[src/rtl/pulse_cond_pkg.sv]
// pulse_cond_pkg
// Shared definitions for the pulse conditioner array:
//   pc_state_e - per-channel press/repeat FSM states
//   clog2_f    - ceiling log2, used to size counters
//   max_f      - larger of two values
package pulse_cond_pkg;

    typedef enum logic [1:0] {
        ST  = 2'b00,  // released
        PRS = 2'b01,  // first pressed cycle
        HLD = 2'b10,  // held, waiting for the first repeat
        RPT = 2'b11   // auto-repeating
    } pc_state_e;

    function automatic int unsigned clog2_f(input int unsigned v);
        int unsigned r;
        r = 0;
        for (int unsigned i = 0; i < 32; i++) begin
            if ((64'd1 << r) < 64'(v)) r = r + 1;
        end
        return (r == 0) ? 1 : r;
    endfunction

    function automatic int unsigned max_f(input int unsigned a, input int unsigned b);
        return (a > b) ? a : b;
    endfunction

endpackage

[src/rtl/pulse_cond_channel.sv]
// pulse_cond_channel
// One button channel: synchroniser chain, debouncer and press/repeat FSM.
// Ports:
//   Clk           - clock, rising edge
//   Resetn        - asynchronous active-low reset
//   raw           - raw asynchronous button level (1 = pressed)
//   press_pulse   - one-cycle pulse on press and on each auto-repeat
//   release_pulse - one-cycle pulse the cycle after the debounced level falls
//   level         - debounced level
module pulse_cond_channel
    import pulse_cond_pkg::*;
#(
    parameter int unsigned SYNC_STAGES   = 2,
    parameter int unsigned DEB_CYCLES    = 4,
    parameter int unsigned REPEAT_EN     = 1,
    parameter int unsigned REPEAT_DELAY  = 8,
    parameter int unsigned REPEAT_PERIOD = 4
) (
    input  logic Clk,
    input  logic Resetn,
    input  logic raw,
    output logic press_pulse,
    output logic release_pulse,
    output logic level
);

    localparam int unsigned DW = clog2_f(DEB_CYCLES + 1);
    localparam int unsigned HW = clog2_f(max_f(REPEAT_DELAY, REPEAT_PERIOD) + 1);

    logic [SYNC_STAGES-1:0] sync_q;
    logic                   synced;
    logic [DW-1:0]          deb_cnt;
    logic [HW-1:0]          hold_cnt;
    pc_state_e              state;

    assign synced = sync_q[SYNC_STAGES-1];

    always_ff @(posedge Clk or negedge Resetn) begin
        if (!Resetn) begin
            sync_q <= '0;
        end else begin
            sync_q <= {sync_q[SYNC_STAGES-2:0], raw};
        end
    end

    // Counter tracks the run of consecutive samples disagreeing with level.
    always_ff @(posedge Clk or negedge Resetn) begin
        if (!Resetn) begin
            deb_cnt <= '0;
            level   <= 1'b0;
        end else if (synced == level) begin
            deb_cnt <= '0;
        end else if (deb_cnt == DW'(DEB_CYCLES - 1)) begin
            deb_cnt <= '0;
            level   <= ~level;
        end else begin
            deb_cnt <= deb_cnt + 1'b1;
        end
    end

    // hold_cnt counts cycles since the last pulse; in HLD it saturates at
    // REPEAT_DELAY-1 when repeat is disabled so it can never wrap.
    always_ff @(posedge Clk or negedge Resetn) begin
        if (!Resetn) begin
            state         <= ST;
            hold_cnt      <= '0;
            press_pulse   <= 1'b0;
            release_pulse <= 1'b0;
        end else begin
            press_pulse   <= 1'b0;
            release_pulse <= 1'b0;
            if (!level) begin
                // Release takes priority, so a repeat due on this edge is dropped.
                if (state != ST) release_pulse <= 1'b1;
                state    <= ST;
                hold_cnt <= '0;
            end else begin
                case (state)
                    ST: begin
                        state       <= PRS;
                        press_pulse <= 1'b1;
                        hold_cnt    <= '0;
                    end
                    PRS: begin
                        state    <= HLD;
                        hold_cnt <= HW'(1);
                    end
                    HLD: begin
                        if (hold_cnt == HW'(REPEAT_DELAY - 1)) begin
                            if (REPEAT_EN != 0) begin
                                state       <= RPT;
                                press_pulse <= 1'b1;
                                hold_cnt    <= '0;
                            end
                        end else begin
                            hold_cnt <= hold_cnt + 1'b1;
                        end
                    end
                    RPT: begin
                        if (hold_cnt == HW'(REPEAT_PERIOD - 1)) begin
                            press_pulse <= 1'b1;
                            hold_cnt    <= '0;
                        end else begin
                            hold_cnt <= hold_cnt + 1'b1;
                        end
                    end
                    default: begin
                        state    <= ST;
                        hold_cnt <= '0;
                    end
                endcase
            end
        end
    end

endmodule

[src/rtl/pulse_cond_array.sv]
// pulse_cond_array
// N independent button conditioners (sync, debounce, press/auto-repeat).
// Ports:
//   Clk       - sole clock, rising edge
//   Resetn    - asynchronous active-low reset
//   A         - raw asynchronous button levels, 1 = pressed
//   A_pulse   - one-cycle press pulse per channel, plus repeat pulses
//   A_release - one-cycle pulse per channel on accepted release
//   A_level   - debounced level per channel
module pulse_cond_array #(
    parameter int unsigned N             = 4,
    parameter int unsigned SYNC_STAGES   = 2,
    parameter int unsigned DEB_CYCLES    = 4,
    parameter int unsigned REPEAT_EN     = 1,
    parameter int unsigned REPEAT_DELAY  = 8,
    parameter int unsigned REPEAT_PERIOD = 4
) (
    input  logic         Clk,
    input  logic         Resetn,
    input  logic [N-1:0] A,
    output logic [N-1:0] A_pulse,
    output logic [N-1:0] A_release,
    output logic [N-1:0] A_level
);

    for (genvar g = 0; g < N; g++) begin : g_ch
        pulse_cond_channel #(
            .SYNC_STAGES  (SYNC_STAGES),
            .DEB_CYCLES   (DEB_CYCLES),
            .REPEAT_EN    (REPEAT_EN),
            .REPEAT_DELAY (REPEAT_DELAY),
            .REPEAT_PERIOD(REPEAT_PERIOD)
        ) u_ch (
            .Clk          (Clk),
            .Resetn       (Resetn),
            .raw          (A[g]),
            .press_pulse  (A_pulse[g]),
            .release_pulse(A_release[g]),
            .level        (A_level[g])
        );
    end

endmodule

[config.mk]
export PLATFORM = asap7
export DESIGN_NAME = pulse_cond_array
export DESIGN_NICKNAME = d
export VERILOG_FILES = /design/src/rtl/pulse_cond_pkg.sv /design/src/rtl/pulse_cond_channel.sv /design/src/rtl/pulse_cond_array.sv
export SDC_FILE = /design/constraint.sdc
export NUM_CORES = 1
export LEC_CHECK = 0
export ABC_CLOCK_PERIOD_IN_PS = 267
export BUFFER_PORTS_ARGS = -buffer_cell BUFx2_ASAP7_75t_R
export CAP_MARGIN = 20
export CORE_MARGIN = 1.2
export CORE_UTILIZATION = 54
export CORNER = WC
export CTS_BUF_LIST = BUFx16f_ASAP7_75t_R
export DETAILED_ROUTE_END_ITERATION = 8
export PLACE_DENSITY = 0.78
export SKIP_LAST_GASP = 1
export SLEW_MARGIN = 20
export SYNTH_ARGS = -nofsm -noshare
export SYNTH_HDL_FRONTEND = slang
export SYNTH_SLANG_ARGS = --single-unit
[constraint.sdc]
# times in ps, capacitances in fF
create_clock -name Clk -period 267 [get_ports Clk]
set_input_delay 66.75 -clock Clk [delete_from_list [all_inputs] [get_ports Clk]]
set_output_delay 66.75 -clock Clk [all_outputs]
set_load 10 [all_outputs]
==> results of run 1 <==
## worst max path at each step
stage | endpoint | cells past startpoint
3_3_place_gp | g_ch[0].u_ch.press_pulse | 3
2_1_floorplan | g_ch[2].u_ch.state[0] | 5
5_1_grt | A_level[2] | 2
6_report | A_level[2] | 2
3_5_place_dp | g_ch[0].u_ch.press_pulse | 3
4_1_cts | A_level[2] | 2
## power by group
group | total (mW) | leakage, nW | internal, mW | switching [mW]
combinational | 0.418 | 311 | 0.210 | 0.208
sequential | 0.282 | 122 | 0.242 | 0.0400
clock | 0.167 | 36.4 | 0.102 | 0.0646
## cells in the mapped netlist (all sizes together)
library cell   n
OA211         11
OAI21          1
NAND2          4
BUF           23
AND3           8
AO33           1
OA21          22
INV           42
NOR2          16
AOI21          6
AO21           3
AND2          12
XOR2          12
AOI211         1
TIEHI          1
DFFASRHQN     56
OR3            8
AND4           3
AO32           3
## through the flow
stage | cells | area, um2
6_report | 396 | 46.8
2_1_floorplan | 288 | 39.3
5_1_grt | 396 | 46.8
4_1_cts | 394 | 46.5
3_3_place_gp | 379 | 43.2
3_5_place_dp | 379 | 43.2
## placed cells by master (no fill, tap or decap), types with 2 or more instances in the layout
master and instances:
DFFASRHQNx1 56, TIEHIx1 56, BUFx2 43, INVx1 36, OA21x2 22, BUFx6f 14
NOR2x1 13, XOR2x2 12, AND2x2 12, OA211x2 11, INVx2 8, OR3x1 8
AND3x1 8, BUFx3 7, AOI21x1 6, BUFx16f 5, NAND2x1 4, NOR2x2 3
AO21x1 3, AO32x1 3, AND4x2 2
## sequential cells by signal (all words and copies together), names as in the netlist
register,count
g_ch.u_ch.hold_cnt,16
g_ch.u_ch.deb_cnt,12
g_ch.u_ch.state,8
g_ch.u_ch.sync_q,8
g_ch.u_ch.level,4
g_ch.u_ch.press_pulse,4
g_ch.u_ch.release_pulse,4
## worst max-delay path: stages (launching register included)
cell and delay (ps):
DFFASRHQNx1 99, INVx2 25, BUFx6f 38
## layout make-up
class                   count  area [um2]
repair buffers             64        5.79
tie cells                  56        2.45
well taps                  60        1.75
multi-input cells         111        11.9
flip-flops and latches     56        21.2
clock inverters             2       0.102
clock buffers               5        1.60
fillers                   329        19.7
inverters                  42        1.94
## cell families (layout without fill, tap and decap cells)
logic type,Yosys count,in the layout,share of synthesized area
buffers and inverters,65,113,0.101
DFF,56,56,0.576
and+or+nand+nor,51,51,0.126
AOI/OAI and AO/OA,48,48,0.143
xor gates and xnor gates,12,12,0.0522
other,1,56,0.00119
## repair_timing
action	4_1_cts	5_1_grt
resized for setup	40	6
pin swaps	3	4
setup buffers	8	2
setup endpoints to repair	21	31
## layer usage
layer / global-route usage / vias to the layer above
M1: - / 872
M2: 0.133 / 1301
M3: 0.137 / 101
M4: 0.0194 / 13
M5: 0.0164 / 0
M6: 0 / 0
M7: 0 / -
==> results.yml, run 1 <==
run_status:
  outcome: "finished, violations left"
  violations: "negative setup slack"
detailed_routing:
  wl_m3_um: 281
  dr.pass1.iters: 3
  wl_m4_um: 42
  drc_errors: 0
  post_drt_via_cell_ratio: 5.78
  ant_nets: 0
  m2_length_um: 189
  drtIter0Drc: 89
  vias: 2287
  post_drt_wl_per_cell_um: 1.32
  top_layer: "M5"
  routed_wl_um: 524
synth:
  synth_top_area_frac: 0.576
  netlist_instances: 233
  synth.distinct_cells: 24
  synth.avg_cell_area_um2: 0.158
  synthTopCellsByArea: "DFFASRHQNx1 (58%), OA21x2 (6.1%), XOR2x2 (5.2%)"
  syn-cell-area_um2: 36.9
  yosysSeqAreaShare: 0.576
  ys_warn_count: 1
  synth_top_area_cell: "DFFASRHQNx1"
  ys_seq_elements: 56
grt:
  first_global_vias: 2199
  grt_overflow_total: 0
  grt_pass1_wl_um: 936
  grt_max_degree: 29
  grt_usage: 0.0628
die:
  io_pins: 18
  die_area_um2: 114
  initial_core_util: 0.554
  coreArea_um2: 66.5
  die_y_um: 10.7
  die_w_um: 10.7
  num_rows: 30
worst_setup_path:
  rr_endpoint: "g_ch[0].u_ch.press_pulse"
  cp.required_ps: 200
  reg2reg_from: "g_ch[0].u_ch.hold_cnt[0]"
  r2r_slack_ps: -10
  crit_type: "reg -> out"
  worstPathArrival_ps: 219
  startpoint_type: "flop"
  crit_start: "g_ch[2].u_ch.level"
  crit_path_max_fanout: 2
  cp-end-kind: "output port"
  ff2ff_path_depth: 3
timing:
  fin_tns_setup_ps: -99.1
  period_minus_slack_ps: 286
  tightest_slew_ps: 89.8
  fmax_mhz: 3500
  setup_slack_ps: -18.8
  fin_crit_sh: 1.07
  hold_ws_ps: 11.2
  hold_viol: 0
  drv_slew: 0
  setup_viol: 15
  slew_headroom: 0.719
  rsz0062_at_grt: "yes"
  clock_skew_ps: 3.97
worst_hold_path:
  hp-start: "A[1]"
  hold_depth: 1
  holdPathEnd: "g_ch[1].u_ch.sync_q[0]"
  hold_path_class: "in -> reg"
placed_design:
  port_buffers: 17
  dp_hpwl_um: 378
  globalplace.congestion: 0.559
  place_ws_ps: -8.91
cts:
  cts_tree: "done"
  clock_latency_ps: 56
  clockBufferDepth: 2
  cts_max_level: 2
  cts_root_buf: "BUFx16f"
  cts_buffers: 5
  clkSlewWorstSetupHoldPaths_ps: 18
  cts.sinks: 56
  cts-hold-fix-buffers: 0
pwr:
  power_density_nw_per_um2: 18500
  ir_drop_v: 0.00537
  leakage_nw: 469
  power.total_mw: 0.867
finish:
  final_nets: 342
  antennaDiodeCount: 0
  final_layout_size_suffix_gt1_frac: 0.417
  finish.utilization: 0.704
  area_growth_pct: 26.9
job:
  maxCapViolCount: 0
No activity file was read; power rests on OpenSTA's default activity.
==> inputs of run 2 (changes only) <==
--- a/config.mk
+++ b/config.mk
@@ -5,15 +5,15 @@
 export SDC_FILE = /design/constraint.sdc
 export NUM_CORES = 1
 export LEC_CHECK = 0
-export ABC_CLOCK_PERIOD_IN_PS = 267
+export ABC_CLOCK_PERIOD_IN_PS = 355
 export BUFFER_PORTS_ARGS = -buffer_cell BUFx2_ASAP7_75t_R
 export CAP_MARGIN = 20
 export CORE_MARGIN = 1.2
-export CORE_UTILIZATION = 54
+export CORE_UTILIZATION = 64
 export CORNER = WC
 export CTS_BUF_LIST = BUFx16f_ASAP7_75t_R
 export DETAILED_ROUTE_END_ITERATION = 8
-export PLACE_DENSITY = 0.78
+export PLACE_DENSITY = 0.86
 export SKIP_LAST_GASP = 1
 export SLEW_MARGIN = 20
 export SYNTH_ARGS = -nofsm -noshare
==> constraint.sdc (replaced) <==
# times in ps, capacitances in fF
create_clock -name Clk -period 355 [get_ports Clk]
set_input_delay 88.75 -clock Clk [delete_from_list [all_inputs] [get_ports Clk]]
set_output_delay 88.75 -clock Clk [all_outputs]
set_load 10 [all_outputs]
==> results.yml, run 2 (synthesized netlist as in run 1, its figures left out) <==
run_status:
  outcome: "completed"
detailed_routing:
  drc_errors: 0
  routed_wl_um: 467
  drtIter0Drc: 43
  top_layer: "M5"
  post_drt_wl_per_cell_um: 1.33
  dr.pass1.iters: 3
  ant_nets: 0
  wl_m3_um: 251
  m2_length_um: 164
  post_drt_via_cell_ratio: 5.83
  wl_m4_um: 39
  vias: 2039
cts:
  post-cts-setup-buffer-count: 0
  cts_max_level: 2
  cts_tree: "done"
  cts-hold-fix-buffers: 0
  clockBufferDepth: 2
  cts.sinks: 56
  cts_buffers: 5
  post_cts_resized: 0
  clock_latency_ps: 57
  cts_root_buf: "BUFx16f"
  clkSlewWorstSetupHoldPaths_ps: 18
die:
  die_w_um: 9.99
  io_pins: 18
  die_area_um2: 99.8
  num_rows: 27
  die_y_um: 9.99
  coreArea_um2: 54.7
  initial_core_util: 0.674
placed_design:
  place_ws_ps: 66.9
  globalplace.congestion: 0.572
  dp.cells: 343
  dp_hpwl_um: 362
  port_buffers: 17
  place_area_um2: 40.8
timing:
  tightest_slew_ps: 128
  setup_slack_ps: 19.8
  clock_skew_ps: 4.04
  fin_tns_setup_ps: 0
  setup_viol: 0
  rsz0062_at_grt: "no"
  slew_headroom: 0.601
  fin_crit_sh: 0.944
  period_minus_slack_ps: 335
  fmax_mhz: 2980
  hold_viol: 0
  drv_slew: 0
  hold_ws_ps: 32.9
finish:
  antennaDiodeCount: 0
  final_cells: 350
  final_cell_mix: "DFFASRHQNx1 (56), TIEHIx1 (56), INVx1 (38)"
  stdcell_area_um2: 42.6
  area_growth_pct: 15.5
  largest_registers: "g_ch.u_ch.hold_cnt (16), g_ch.u_ch.deb_cnt (12)"
  final_nets: 302
  largest_reg_flops: 16
  final_layout_size_suffix_gt1_frac: 0.328
  finish.utilization: 0.778
  regMostFlops: "g_ch.u_ch.hold_cnt"
grt:
  grt_usage: 0.0631
  grt_overflow_total: 0
  grt_max_degree: 24
  grt_pass1_wl_um: 821
  first_global_vias: 1932
job:
  maxCapViolCount: 0
pwr:
  power.total_mw: 0.582
  leakage_nw: 381
  ir_drop_v: 0.00438
  power_density_nw_per_um2: 13700
worst_hold_path:
  hold_path_class: "in -> reg"
worst_setup_path:
  worstPathArrival_ps: 246
  crit_type: "reg -> out"
  cp.required_ps: 266
  startpoint_type: "flop"
  cp-end-kind: "output port"
  crit_path_max_fanout: 5
run 2: cell count changes in the layout (fill, tap and decap cells not counted):
cell	delta
INVx1	+2
BUFx6f	-13
NOR2x2	-1
NOR2x1	+1
BUFx3	-6
INVx2	-2
BUFx2	-21
run 2: metal layers:
metal,up-vias,track usage
M5,0,0.0165
M2,1138,0.128
M1,792,-
M3,98,0.137
M4,11,0.0253
M6,0,0
M7,-,0
run 2: final cells by class:
type	count	area, um2
tap	54	1.57
clock inverter	2	0.117
multi-input combinational	111	11.9
clock buffer	5	1.60
fill	247	12.2
tie	56	2.45
timing repair buffer	24	1.84
inverter	42	1.90
sequential	56	21.2
run 2: worst max-delay path, stage by stage, from the launching register on:
cell	delay, ps
DFFASRHQNx1	97
INVx2	29
BUFx2	64
run 2: final timing paths:
check	from	endpoint	slack, ps	cells past startpoint
min in group asynchronous	Resetn	g_ch[2].u_ch.sync_q[1]	48	1
hold / removal	A[2]	g_ch[2].u_ch.sync_q[0]	33	1
setup reg to reg	g_ch[2].u_ch.state[1]	g_ch[2].u_ch.press_pulse	61	4
max in group asynchronous	Resetn	g_ch[3].u_ch.hold_cnt[1]	195	2
hold reg to reg	g_ch[3].u_ch.sync_q[0]	g_ch[3].u_ch.sync_q[1]	68	1
setup / recovery	g_ch[1].u_ch.level	A_level[1]	20	2
run 2: where the power goes:
part | internal, mW | switching [mW]
clock network | 0.0772 | 0.0483
logic | 0.105 | 0.131
registers | 0.182 | 0.0372
total | 0.364 | 0.217
==> inputs of run 3 (changes only) <==
--- a/config.mk
+++ b/config.mk
@@ -8,8 +8,10 @@
 export ABC_CLOCK_PERIOD_IN_PS = 355
 export BUFFER_PORTS_ARGS = -buffer_cell BUFx2_ASAP7_75t_R
 export CAP_MARGIN = 20
+export CELL_PAD_IN_SITES_DETAIL_PLACEMENT = 1
+export CELL_PAD_IN_SITES_GLOBAL_PLACEMENT = 1
 export CORE_MARGIN = 1.2
-export CORE_UTILIZATION = 64
+export CORE_UTILIZATION = 53
 export CORNER = WC
 export CTS_BUF_LIST = BUFx16f_ASAP7_75t_R
 export DETAILED_ROUTE_END_ITERATION = 8
==> results.yml, run 3 (synthesized netlist as in run 1, its figures left out) <==
timing:
  slew_headroom: 0.544
  fin_crit_sh: 0.945
  tightest_slew_ps: 146
  fmax_mhz: 2980
  rsz0062_at_grt: "no"
  setup_viol: 0
  hold_ws_ps: 33.6
  hold_viol: 0
  fin_tns_setup_ps: 0
  setup_slack_ps: 19.5
  drv_slew: 0
  period_minus_slack_ps: 335
  clock_skew_ps: 3.29
pwr:
  ir_drop_v: 0.00403
  power.total_mw: 0.586
  leakage_nw: 381
  power_density_nw_per_um2: 13700
grt:
  grt_overflow_total: 0
  grt_usage: 0.0627
  grt_max_degree: 29
  first_global_vias: 2108
  grt_pass1_wl_um: 935
job:
  maxCapViolCount: 0
finish:
  antennaDiodeCount: 0
  stdcell_area_um2: 42.7
  area_growth_pct: 16.0
  regMostFlops: "g_ch.u_ch.hold_cnt"
  final_nets: 302
  final_cell_mix: "DFFASRHQNx1 (56), TIEHIx1 (56), INVx1 (40)"
  fillers: 486
  largest_reg_flops: 16
  final_layout_size_suffix_gt1_frac: 0.323
  regArea_um2: 21.2
  largest_registers: "g_ch.u_ch.hold_cnt (16), g_ch.u_ch.deb_cnt (12)"
  multi_input_area_um2: 11.9
cts:
  cts_root_buf: "BUFx16f"
  post_cts_resized: 0
  clkSlewWorstSetupHoldPaths_ps: 17
  cts_tree: "done"
  cts_max_level: 2
  post-cts-setup-buffer-count: 0
  cts.sinks: 56
  clockBufferDepth: 2
  cts_buffers: 5
  cts-hold-fix-buffers: 0
  clock_latency_ps: 56
detailed_routing:
  drc_errors: 0
  vias: 2054
  m2_length_um: 198
  wl_m4_um: 31
  ant_nets: 0
  post_drt_via_cell_ratio: 5.75
  routed_wl_um: 536
  wl_m3_um: 293
  post_drt_wl_per_cell_um: 1.50
  drtIter0Drc: 63
  dr.pass1.iters: 2
worst_setup_path:
  startpoint_type: "flop"
  crit_path_top_delay_cell: "DFFASRHQNx1"
  cp-end-kind: "output port"
  worstPathArrival_ps: 247
  slowest_delay_ps: 98
  crit_type: "reg -> out"
  cp_cell_sequence: "INVx2 -> BUFx2"
  crit_path_max_fanout: 5
  cp.required_ps: 266
placed_design:
  place_area_um2: 41.0
  port_buffers: 17
  place_ws_ps: 62.4
  globalplace.congestion: 0.532
  dp_hpwl_um: 404
run_status:
  outcome: "completed"
worst_hold_path:
  hold_path_class: "in -> reg"
die:
  initial_core_util: 0.551
  io_pins: 18
  num_rows: 30
  die_y_um: 10.7
  coreArea_um2: 66.9
  die_w_um: 10.7
  die_area_um2: 115
[run 3: critical path, delay by kind of cell, from the launching register on]
family	cells	cell delay (ps)
buf+inv	2	92
flops	1	98
[run 3: power breakdown]
| part | internal, mW | switching, mW | leakage [nW] |
|---|---|---|---|
| clock network | 0.0774 | 0.0499 | 36.8 |
| logic | 0.105 | 0.134 | 222 |
| registers | 0.182 | 0.0367 | 122 |
[run 3: area by class of cell]
class	count	share of cell area
sequential	56	0.497
multi-input combinational	111	0.277
tie	56	0.0573
inverter	42	0.0443
timing repair buffer	24	0.0426
tap	60	0.0409
clock buffer	5	0.0375
clock inverter	3	0.00341
[run 3: final timing paths]
| path | start | end | slack [ps] | cells after the start |
|---|---|---|---|---|
| setup / recovery | g_ch[1].u_ch.level | A_level[1] | 20 | 2 |
| hold / removal | A[2] | g_ch[2].u_ch.sync_q[0] | 34 | 1 |
| setup reg to reg | g_ch[1].u_ch.state[0] | g_ch[1].u_ch.press_pulse | 59 | 4 |
| hold reg to reg | g_ch[3].u_ch.sync_q[0] | g_ch[3].u_ch.sync_q[1] | 68 | 1 |
| max in group asynchronous | Resetn | g_ch[2].u_ch.hold_cnt[3] | 188 | 2 |
| min in group asynchronous | Resetn | g_ch[3].u_ch.press_pulse | 55 | 1 |
[run 3: metal layers]
metal	share of wire	GRT usage	up-vias
M7	0	0	-
M6	0	0	0
M5	0.024	0.0170	0
M4	0.058	0.0203	16
M3	0.55	0.135	68
M2	0.37	0.132	1177
M1	-	-	793
[run 3: metrics by stage]
stage,utilization,cells
final,0.639,357
after global routing,0.639,357
after CTS,0.639,357
after detailed placement,0.613,349
after global placement,0.613,349
after floorplan,-,288
